**config.mk**
```make
export PLATFORM = ihp-sg13g2
export DESIGN_NAME = id_ex_stage_flat
export DESIGN_NICKNAME = d
export VERILOG_FILES = /design/src/rtl/mips_pkg.sv /design/src/rtl/id_ex_stage_if.sv /design/src/rtl/forward_unit.sv /design/src/rtl/id_ex_stage.sv /design/src/flat_wrapper.sv
export SDC_FILE = /design/constraint.sdc
export NUM_CORES = 1
export LEC_CHECK = 0
export ABC_AREA = 0
export BUFFER_PORTS_ARGS = -buffer_cell sg13g2_buf_4
export CORE_MARGIN = 20
export CORE_UTILIZATION = 43
export CTS_CLUSTER_SIZE = 5
export DETAILED_ROUTE_END_ITERATION = 7
export PLACE_DENSITY = 0.77
export REMOVE_ABC_BUFFERS = 1
export SKIP_LAST_GASP = 1
export SLEW_MARGIN = 0
export SYNTH_ARGS = -nofsm -noshare
export SYNTH_HDL_FRONTEND = slang
export SYNTH_SLANG_ARGS = --single-unit
```
**constraint.sdc**
```tcl
create_clock -name clk -period 1.3 [get_ports clk]
set_input_delay 0.195 -clock clk [delete_from_list [all_inputs] [get_ports clk]]
set_output_delay 0.195 -clock clk [all_outputs]
set_load 0.005 [all_outputs]
```
**src/rtl/mips_pkg.sv**
```systemverilog
// Shared definitions for the five-stage MIPS core: ALU control encodings,
// forward-select codes and the forwarding match rule.
package mips_pkg;

  localparam int DATA_W = 32;
  localparam int REG_W  = 5;

  typedef enum logic [3:0] {
    ALU_ADD  = 4'b0000,
    ALU_ADDU = 4'b0001,
    ALU_SUB  = 4'b0010,
    ALU_SUBU = 4'b0011,
    ALU_AND  = 4'b0100,
    ALU_OR   = 4'b0101,
    ALU_SLL  = 4'b0110,
    ALU_SRL  = 4'b0111,
    ALU_SLT  = 4'b1000,
    ALU_BEQ  = 4'b1001,
    ALU_BNE  = 4'b1010
  } alu_ctrl_e;

  typedef enum logic [1:0] {
    FWD_NONE  = 2'b00,
    FWD_EXMEM = 2'b01,
    FWD_MEMWB = 2'b10
  } fwd_sel_e;

  // A later stage supplies the operand only if it writes a real register ($0 is hardwired).
  function automatic logic reg_match(input logic we, input logic [4:0] wr, input logic [4:0] idx);
    return we && (wr != 5'd0) && (wr == idx);
  endfunction

endpackage

```
**src/rtl/id_ex_stage_if.sv**
```systemverilog
// Bundle between decode / later pipeline stages and the ID/EX register.
// The slave modport is the stage itself; master is the surrounding pipeline.
interface id_ex_stage_if;
  import mips_pkg::*;

  logic        id_valid;
  logic [4:0]  id_rs;
  logic [4:0]  id_rt;
  logic [4:0]  id_rd;
  logic        id_uses_rs;
  logic        id_uses_rt;
  logic [31:0] id_RD1;
  logic [31:0] id_RD2;
  logic [31:0] id_SignImm;
  logic [4:0]  id_sa;
  logic [3:0]  id_aluCtrl;
  logic        id_ALUSrc;
  logic        id_RegDst;
  logic        id_RegWrite;
  logic        id_MemRead;
  logic        id_MemWrite;
  logic        id_MemtoReg;
  logic        flush;
  logic        exmem_RegWrite;
  logic [4:0]  exmem_WriteReg;
  logic [31:0] exmem_ALUResult;
  logic        memwb_RegWrite;
  logic [4:0]  memwb_WriteReg;
  logic [31:0] memwb_Result;

  logic        stall;
  logic [31:0] SrcA;
  logic [31:0] RD2;
  logic [31:0] SignImm;
  logic [4:0]  sa;
  logic [3:0]  aluCtrl;
  logic        ALUSrc;
  logic        ex_valid;
  logic [4:0]  WriteReg;
  logic [31:0] WriteData;
  logic        ex_RegWrite;
  logic        ex_MemRead;
  logic        ex_MemWrite;
  logic        ex_MemtoReg;
  fwd_sel_e    fwd_sel_a;
  fwd_sel_e    fwd_sel_b;

  modport slave (
    input  id_valid, id_rs, id_rt, id_rd, id_uses_rs, id_uses_rt, id_RD1, id_RD2,
           id_SignImm, id_sa, id_aluCtrl, id_ALUSrc, id_RegDst, id_RegWrite,
           id_MemRead, id_MemWrite, id_MemtoReg, flush,
           exmem_RegWrite, exmem_WriteReg, exmem_ALUResult,
           memwb_RegWrite, memwb_WriteReg, memwb_Result,
    output stall, SrcA, RD2, SignImm, sa, aluCtrl, ALUSrc, ex_valid, WriteReg,
           WriteData, ex_RegWrite, ex_MemRead, ex_MemWrite, ex_MemtoReg,
           fwd_sel_a, fwd_sel_b
  );

  modport master (
    output id_valid, id_rs, id_rt, id_rd, id_uses_rs, id_uses_rt, id_RD1, id_RD2,
           id_SignImm, id_sa, id_aluCtrl, id_ALUSrc, id_RegDst, id_RegWrite,
           id_MemRead, id_MemWrite, id_MemtoReg, flush,
           exmem_RegWrite, exmem_WriteReg, exmem_ALUResult,
           memwb_RegWrite, memwb_WriteReg, memwb_Result,
    input  stall, SrcA, RD2, SignImm, sa, aluCtrl, ALUSrc, ex_valid, WriteReg,
           WriteData, ex_RegWrite, ex_MemRead, ex_MemWrite, ex_MemtoReg,
           fwd_sel_a, fwd_sel_b
  );

endinterface

```
**src/rtl/forward_unit.sv**
```systemverilog
// Per-operand bypass mux: EX/MEM beats MEM/WB, which beats the register file value.
module forward_unit
  import mips_pkg::*;
(
  input  logic [4:0]  idx,
  input  logic [31:0] rf_data,
  input  logic        exmem_we,
  input  logic [4:0]  exmem_wr,
  input  logic [31:0] exmem_data,
  input  logic        memwb_we,
  input  logic [4:0]  memwb_wr,
  input  logic [31:0] memwb_data,
  output fwd_sel_e    sel,
  output logic [31:0] data
);

  // Pick the youngest in-flight producer of this register.
  always_comb begin
    sel = FWD_NONE;
    if (reg_match(exmem_we, exmem_wr, idx)) begin
      sel = FWD_EXMEM;
    end else if (reg_match(memwb_we, memwb_wr, idx)) begin
      sel = FWD_MEMWB;
    end else begin
      sel = FWD_NONE;
    end
  end

  // Steer the data for the chosen source.
  always_comb begin
    data = rf_data;
    case (sel)
      FWD_EXMEM: data = exmem_data;
      FWD_MEMWB: data = memwb_data;
      FWD_NONE:  data = rf_data;
      default:   data = rf_data;
    endcase
  end

endmodule

```
**src/rtl/id_ex_stage.sv**
```systemverilog
// ID/EX pipeline register with operand forwarding and load-use stall detection.
module id_ex_stage
  import mips_pkg::*;
(
  input logic          clk,
  input logic          rst,
  id_ex_stage_if.slave bus
);

  logic        valid_r;
  logic [4:0]  rs_r;
  logic [4:0]  rt_r;
  logic [4:0]  write_reg_r;
  logic [31:0] rd1_r;
  logic [31:0] rd2_r;
  logic [31:0] sign_imm_r;
  logic [4:0]  sa_r;
  logic [3:0]  alu_ctrl_r;
  logic        alu_src_r;
  logic        reg_write_r;
  logic        mem_read_r;
  logic        mem_write_r;
  logic        mem_to_reg_r;

  logic        rs_dep_s;
  logic        rt_dep_s;
  logic        load_use_s;
  logic [31:0] src_a_s;
  logic [31:0] src_b_s;

  // A load's destination is its rt; decode must wait if it reads that register now.
  assign rs_dep_s   = bus.id_uses_rs && (bus.id_rs == rt_r);
  assign rt_dep_s   = bus.id_uses_rt && (bus.id_rt == rt_r);
  assign load_use_s = valid_r && mem_read_r && (rt_r != 5'd0) && bus.id_valid
                      && (rs_dep_s || rt_dep_s);
  assign bus.stall  = load_use_s && !bus.flush;

  // Pipeline register: reset, flush and load-use all load a bubble.
  always_ff @(posedge clk) begin
    if (rst || bus.flush || load_use_s) begin
      valid_r      <= 1'b0;
      rs_r         <= 5'd0;
      rt_r         <= 5'd0;
      write_reg_r  <= 5'd0;
      rd1_r        <= 32'd0;
      rd2_r        <= 32'd0;
      sign_imm_r   <= 32'd0;
      sa_r         <= 5'd0;
      alu_ctrl_r   <= 4'b0000;
      alu_src_r    <= 1'b0;
      reg_write_r  <= 1'b0;
      mem_read_r   <= 1'b0;
      mem_write_r  <= 1'b0;
      mem_to_reg_r <= 1'b0;
    end else begin
      valid_r      <= bus.id_valid;
      rs_r         <= bus.id_rs;
      rt_r         <= bus.id_rt;
      write_reg_r  <= bus.id_RegDst ? bus.id_rd : bus.id_rt;
      rd1_r        <= bus.id_RD1;
      rd2_r        <= bus.id_RD2;
      sign_imm_r   <= bus.id_SignImm;
      sa_r         <= bus.id_sa;
      alu_ctrl_r   <= bus.id_aluCtrl;
      alu_src_r    <= bus.id_ALUSrc;
      reg_write_r  <= bus.id_RegWrite;
      mem_read_r   <= bus.id_MemRead;
      mem_write_r  <= bus.id_MemWrite;
      mem_to_reg_r <= bus.id_MemtoReg;
    end
  end

  forward_unit u_fwd_rs (
    .idx        (rs_r),
    .rf_data    (rd1_r),
    .exmem_we   (bus.exmem_RegWrite),
    .exmem_wr   (bus.exmem_WriteReg),
    .exmem_data (bus.exmem_ALUResult),
    .memwb_we   (bus.memwb_RegWrite),
    .memwb_wr   (bus.memwb_WriteReg),
    .memwb_data (bus.memwb_Result),
    .sel        (bus.fwd_sel_a),
    .data       (src_a_s)
  );

  forward_unit u_fwd_rt (
    .idx        (rt_r),
    .rf_data    (rd2_r),
    .exmem_we   (bus.exmem_RegWrite),
    .exmem_wr   (bus.exmem_WriteReg),
    .exmem_data (bus.exmem_ALUResult),
    .memwb_we   (bus.memwb_RegWrite),
    .memwb_wr   (bus.memwb_WriteReg),
    .memwb_data (bus.memwb_Result),
    .sel        (bus.fwd_sel_b),
    .data       (src_b_s)
  );

  assign bus.SrcA        = src_a_s;
  assign bus.RD2         = src_b_s;
  assign bus.WriteData   = src_b_s;
  assign bus.SignImm     = sign_imm_r;
  assign bus.sa          = sa_r;
  assign bus.aluCtrl     = alu_ctrl_r;
  assign bus.ALUSrc      = alu_src_r;
  assign bus.ex_valid    = valid_r;
  assign bus.WriteReg    = write_reg_r;
  assign bus.ex_RegWrite = reg_write_r;
  assign bus.ex_MemRead  = mem_read_r;
  assign bus.ex_MemWrite = mem_write_r;
  assign bus.ex_MemtoReg = mem_to_reg_r;

endmodule
```
**src/flat_wrapper.sv**
```systemverilog
// flat-port wrapper written by rule: the top's interface ports become plain ports
module id_ex_stage_flat import mips_pkg::*;
  (clk, rst, bus_id_valid, bus_id_rs, bus_id_rt, bus_id_rd, bus_id_uses_rs, bus_id_uses_rt, bus_id_RD1, bus_id_RD2, bus_id_SignImm, bus_id_sa, bus_id_aluCtrl, bus_id_ALUSrc, bus_id_RegDst, bus_id_RegWrite, bus_id_MemRead, bus_id_MemWrite, bus_id_MemtoReg, bus_flush, bus_exmem_RegWrite, bus_exmem_WriteReg, bus_exmem_ALUResult, bus_memwb_RegWrite, bus_memwb_WriteReg, bus_memwb_Result, bus_stall, bus_SrcA, bus_RD2, bus_SignImm, bus_sa, bus_aluCtrl, bus_ALUSrc, bus_ex_valid, bus_WriteReg, bus_WriteData, bus_ex_RegWrite, bus_ex_MemRead, bus_ex_MemWrite, bus_ex_MemtoReg, bus_fwd_sel_a, bus_fwd_sel_b);
  id_ex_stage_if bus_i ();
  input logic clk;
  input logic rst;
  input wire logic [$bits(bus_i.id_valid)-1:0] bus_id_valid;
  input wire logic [$bits(bus_i.id_rs)-1:0] bus_id_rs;
  input wire logic [$bits(bus_i.id_rt)-1:0] bus_id_rt;
  input wire logic [$bits(bus_i.id_rd)-1:0] bus_id_rd;
  input wire logic [$bits(bus_i.id_uses_rs)-1:0] bus_id_uses_rs;
  input wire logic [$bits(bus_i.id_uses_rt)-1:0] bus_id_uses_rt;
  input wire logic [$bits(bus_i.id_RD1)-1:0] bus_id_RD1;
  input wire logic [$bits(bus_i.id_RD2)-1:0] bus_id_RD2;
  input wire logic [$bits(bus_i.id_SignImm)-1:0] bus_id_SignImm;
  input wire logic [$bits(bus_i.id_sa)-1:0] bus_id_sa;
  input wire logic [$bits(bus_i.id_aluCtrl)-1:0] bus_id_aluCtrl;
  input wire logic [$bits(bus_i.id_ALUSrc)-1:0] bus_id_ALUSrc;
  input wire logic [$bits(bus_i.id_RegDst)-1:0] bus_id_RegDst;
  input wire logic [$bits(bus_i.id_RegWrite)-1:0] bus_id_RegWrite;
  input wire logic [$bits(bus_i.id_MemRead)-1:0] bus_id_MemRead;
  input wire logic [$bits(bus_i.id_MemWrite)-1:0] bus_id_MemWrite;
  input wire logic [$bits(bus_i.id_MemtoReg)-1:0] bus_id_MemtoReg;
  input wire logic [$bits(bus_i.flush)-1:0] bus_flush;
  input wire logic [$bits(bus_i.exmem_RegWrite)-1:0] bus_exmem_RegWrite;
  input wire logic [$bits(bus_i.exmem_WriteReg)-1:0] bus_exmem_WriteReg;
  input wire logic [$bits(bus_i.exmem_ALUResult)-1:0] bus_exmem_ALUResult;
  input wire logic [$bits(bus_i.memwb_RegWrite)-1:0] bus_memwb_RegWrite;
  input wire logic [$bits(bus_i.memwb_WriteReg)-1:0] bus_memwb_WriteReg;
  input wire logic [$bits(bus_i.memwb_Result)-1:0] bus_memwb_Result;
  output wire logic [$bits(bus_i.stall)-1:0] bus_stall;
  output wire logic [$bits(bus_i.SrcA)-1:0] bus_SrcA;
  output wire logic [$bits(bus_i.RD2)-1:0] bus_RD2;
  output wire logic [$bits(bus_i.SignImm)-1:0] bus_SignImm;
  output wire logic [$bits(bus_i.sa)-1:0] bus_sa;
  output wire logic [$bits(bus_i.aluCtrl)-1:0] bus_aluCtrl;
  output wire logic [$bits(bus_i.ALUSrc)-1:0] bus_ALUSrc;
  output wire logic [$bits(bus_i.ex_valid)-1:0] bus_ex_valid;
  output wire logic [$bits(bus_i.WriteReg)-1:0] bus_WriteReg;
  output wire logic [$bits(bus_i.WriteData)-1:0] bus_WriteData;
  output wire logic [$bits(bus_i.ex_RegWrite)-1:0] bus_ex_RegWrite;
  output wire logic [$bits(bus_i.ex_MemRead)-1:0] bus_ex_MemRead;
  output wire logic [$bits(bus_i.ex_MemWrite)-1:0] bus_ex_MemWrite;
  output wire logic [$bits(bus_i.ex_MemtoReg)-1:0] bus_ex_MemtoReg;
  output wire logic [$bits(bus_i.fwd_sel_a)-1:0] bus_fwd_sel_a;
  output wire logic [$bits(bus_i.fwd_sel_b)-1:0] bus_fwd_sel_b;
  assign bus_i.id_valid = bus_id_valid;
  assign bus_i.id_rs = bus_id_rs;
  assign bus_i.id_rt = bus_id_rt;
  assign bus_i.id_rd = bus_id_rd;
  assign bus_i.id_uses_rs = bus_id_uses_rs;
  assign bus_i.id_uses_rt = bus_id_uses_rt;
  assign bus_i.id_RD1 = bus_id_RD1;
  assign bus_i.id_RD2 = bus_id_RD2;
  assign bus_i.id_SignImm = bus_id_SignImm;
  assign bus_i.id_sa = bus_id_sa;
  assign bus_i.id_aluCtrl = bus_id_aluCtrl;
  assign bus_i.id_ALUSrc = bus_id_ALUSrc;
  assign bus_i.id_RegDst = bus_id_RegDst;
  assign bus_i.id_RegWrite = bus_id_RegWrite;
  assign bus_i.id_MemRead = bus_id_MemRead;
  assign bus_i.id_MemWrite = bus_id_MemWrite;
  assign bus_i.id_MemtoReg = bus_id_MemtoReg;
  assign bus_i.flush = bus_flush;
  assign bus_i.exmem_RegWrite = bus_exmem_RegWrite;
  assign bus_i.exmem_WriteReg = bus_exmem_WriteReg;
  assign bus_i.exmem_ALUResult = bus_exmem_ALUResult;
  assign bus_i.memwb_RegWrite = bus_memwb_RegWrite;
  assign bus_i.memwb_WriteReg = bus_memwb_WriteReg;
  assign bus_i.memwb_Result = bus_memwb_Result;
  assign bus_stall = bus_i.stall;
  assign bus_SrcA = bus_i.SrcA;
  assign bus_RD2 = bus_i.RD2;
  assign bus_SignImm = bus_i.SignImm;
  assign bus_sa = bus_i.sa;
  assign bus_aluCtrl = bus_i.aluCtrl;
  assign bus_ALUSrc = bus_i.ALUSrc;
  assign bus_ex_valid = bus_i.ex_valid;
  assign bus_WriteReg = bus_i.WriteReg;
  assign bus_WriteData = bus_i.WriteData;
  assign bus_ex_RegWrite = bus_i.ex_RegWrite;
  assign bus_ex_MemRead = bus_i.ex_MemRead;
  assign bus_ex_MemWrite = bus_i.ex_MemWrite;
  assign bus_ex_MemtoReg = bus_i.ex_MemtoReg;
  assign bus_fwd_sel_a = bus_i.fwd_sel_a;
  assign bus_fwd_sel_b = bus_i.fwd_sel_b;
  id_ex_stage u_core (.clk(clk), .rst(rst), .bus(bus_i));
endmodule
```
==> results.py <==
metrics = {
    "detailed_routing": {
        "wirelength_um": 51200,
        "vias": 7741,
        "first_pass_iters": 5,
        "avgRoutedWirePerCell_um": 36.0,
        "ant_nets": 0,
        "drc": 0,
        "drtIter0Drc": 688,
        "vias_per_cell": 5.44,
    },
    "grt": {
        "grt_first_pass_wirelength_um": 61300,
        "overflow": 0,
        "grt_max_degree": 17,
        "antenna_found_initial": 0,
        "grtUsageTotal_pct": 13.2,
        "grt_pass1_vias": 7509,
    },
    "setup_path": {
        "critPathLaunchType": "flop",
        "required_ns": 1.56,
        "cp_max_fo": 8,
        "worst_ep_arrival_time_ns": 2.11,
        "critPathKind": "flop to flop",
        "cp-end-kind": "flop",
    },
    "die": {
        "die_h_um": 207,
        "rows": 43,
        "die_w_um": 207,
        "core-area_um2": 27100,
        "die-area_um2": 42800,
        "n_tap_cell": 0,
        "io_pins": 361,
        "initial_core_util_pct": 44.3,
    },
    "status": {
        "status": "finished, violations left",
        "violations": "fanout limit, setup timing",
    },
    "clock_network": {
        "clock_latency_ns": 0.37,
        "h-tree-depth": 5,
        "cts_buffer_depth": 3,
        "cts_tree": "done",
        "cts_root_buf": "buf_8",
        "cts_buffers": 49,
        "clk_pin_slew_worst_paths_ns": 0.03,
        "clock-sinks": 126,
    },
    "timing": {
        "final-setup-viol-count": 227,
        "worstMarginPinSlew_ns": 0.212,
        "report.final.slew_viol_count": 0,
        "period_needed_ns": 1.86,
        "fin_setup_tns_ns": -108.33,
        "rsz0062_at_grt": "true",
        "skew_ns": 0.00505,
        "final.period_utilization_pct": 143,
        "drv_fanout": 1,
        "slew_headroom_pct": 91.5,
        "fin_ws_ns": -0.559,
        "hold_violations": 0,
        "clock.fmax_mhz": 538,
    },
    "synth": {
        "synthTopCellsByArea": "dfrbpq_1 (51%), mux2_1 (11%), inv_1 (6.9%)",
        "yosys.area.top_type_share_pct": 51.5,
        "synthCells": 706,
        "syn_area_um2": 12000,
        "yosys_register_bits": 126,
        "synth_area_per_cell_um2": 17.0,
        "synth_cell_types": 28,
        "synth_ff_type": "dfrbpq_1",
        "yosys.area.top_type": "dfrbpq_1",
        "ys_seq_area_share_pct": 51.5,
        "yosysWarnings": 1,
    },
    "cells_and_area": {
        "final_cell_mix": "buf_4 (321), inv_1 (154), tiehi (126)",
        "fillCellCount": 646,
        "final_common_cell": "buf_4",
        "fin_nets": 1630,
        "layout-drive-gt1-share_pct": 43.8,
        "area_delta_synth_final_pct": 101,
        "fin_util_pct": 89.3,
        "antennaDiodeCount": 0,
    },
    "power_and_ir_drop": {
        "power_density_nw_per_um2": 520,
        "ir_worst_vdd_uv": 14100,
        "leakage_nw": 549,
    },
    "placement": {
        "dp_hpwl_um": 28200,
        "place.gp.congestion": 0.621,
        "pre_cts_slack_ns": -0.203,
        "io_buffers": 360,
    },
    "job": {
        "maxCapViolCount": 0,
    },
    "min_path": {
        "worstHoldPathType": "input pin to flop",
    },
}
where the power goes:
part | switching (mW) | internal [mW]
registers | 0.0446 | 5.42
logic | 0.671 | 1.13
clock network | 1.63 | 3.65
synthesized netlist by cell type, types with 2 or more instances:
cell and count:
nor4_2 2, nor4_1 4, a22oi_1 30, dfrbpq_1 126, a21oi_1 35, xnor2_1 12
buf_4 3, buf_16 5, and2_1 2, buf_2 13, mux2_1 70, nand4_1 4
nand2_1 30, xor2_1 18, nor3_1 2, nor2_2 40, buf_1 38, nor2_1 95
buf_8 16, inv_1 153
state kept, by name (all words and copies together), names as in the netlist:
signal,flops
u_core.bus.ALUSrc,1
u_core.bus.SignImm,32
u_core.bus.WriteReg,5
u_core.bus.aluCtrl,4
u_core.bus.ex_MemRead,1
u_core.bus.ex_MemWrite,1
u_core.bus.ex_MemtoReg,1
u_core.bus.ex_RegWrite,1
u_core.bus.ex_valid,1
u_core.bus.sa,5
u_core.rd1_r,32
u_core.rd2_r,32
u_core.rs_r,5
u_core.rt_r,5
metrics by stage:
stage          power [mW]  hold WS (ns)  cell area [um^2]  std cells
2_1_floorplan        5.90         0.279             11900        756
3_3_place_gp         6.63         0.341             18500       1215
3_5_place_dp         6.65         0.342             18500       1215
4_1_cts              12.1      0.000314             23000       1402
5_1_grt              12.8        0.0270             24200       1422
6_report             12.6        0.0495             24200       1422
final timing paths:
check	start	endpoint	slack, ns	depth (start not counted)
worst max-delay path	u_core.rt_r[4]	u_core.bus.ex_RegWrite	-0.56	14
worst max register to register	u_core.rt_r[4]	u_core.bus.ex_RegWrite	-0.56	14
worst min register to register	u_core.bus.ex_valid	u_core.rd1_r[9]	0.78	6
worst min-delay path	bus_id_rt[0]	u_core.rt_r[0]	0.05	3
critical path, cell delays in order (launching register included):
cell and delay, ns:
dfrbpq_2 0.20, buf_8 0.08, buf_8 0.07, buf_8 0.07, buf_16 0.07, xor2_1 0.13
nor4_2 0.17, a22oi_1 0.15, buf_2 0.12, o21ai_1 0.18, buf_2 0.16, buf_16 0.10
buf_16 0.09, buf_1 0.10, nor2_2 0.05
logic make-up (layout without fill, tap and decap cells):
kind of cell / after synthesis / in the layout / synth area share (%)
DFF: 126 / 126 / 51.5
other: 1 / 126 / 0.0605
xor gates and xnor gates: 30 / 30 / 3.63
muxes: 70 / 70 / 10.6
AOI/OAI and AO/OA: 66 / 66 / 5.44
and+or+nand+nor: 185 / 185 / 13.2
buffers and inverters: 228 / 819 / 15.6
what timing repair did:
item	4_1_cts	5_1_grt
hold buffers	120	0
setup buffers	17	23
hold endpoints to repair	120	0
resized for setup	99	137
cloned	0	0
setup endpoints to repair	227	227
pin swaps	20	33
area by class of cell:
type	instances	area [um^2]	area share, %
inverters	153	838	3.47
flip-flops and latches	126	6190	25.6
clock buffers	49	1500	6.23
multi-input cells	351	4180	17.3
repair buffers	615	10500	43.6
clock inverters	2	10.9	0.0451
tie cells	126	914	3.78
layer usage:
metal,wire length [um],global-route usage [%],up-vias
Metal2,26900,34.1,3750
Metal1,-,-,3540
Metal4,3540,0.335,4
Metal3,20800,20.0,447
Metal5,14,0,-
Note: power is estimated with default switching activity, not from simulation.
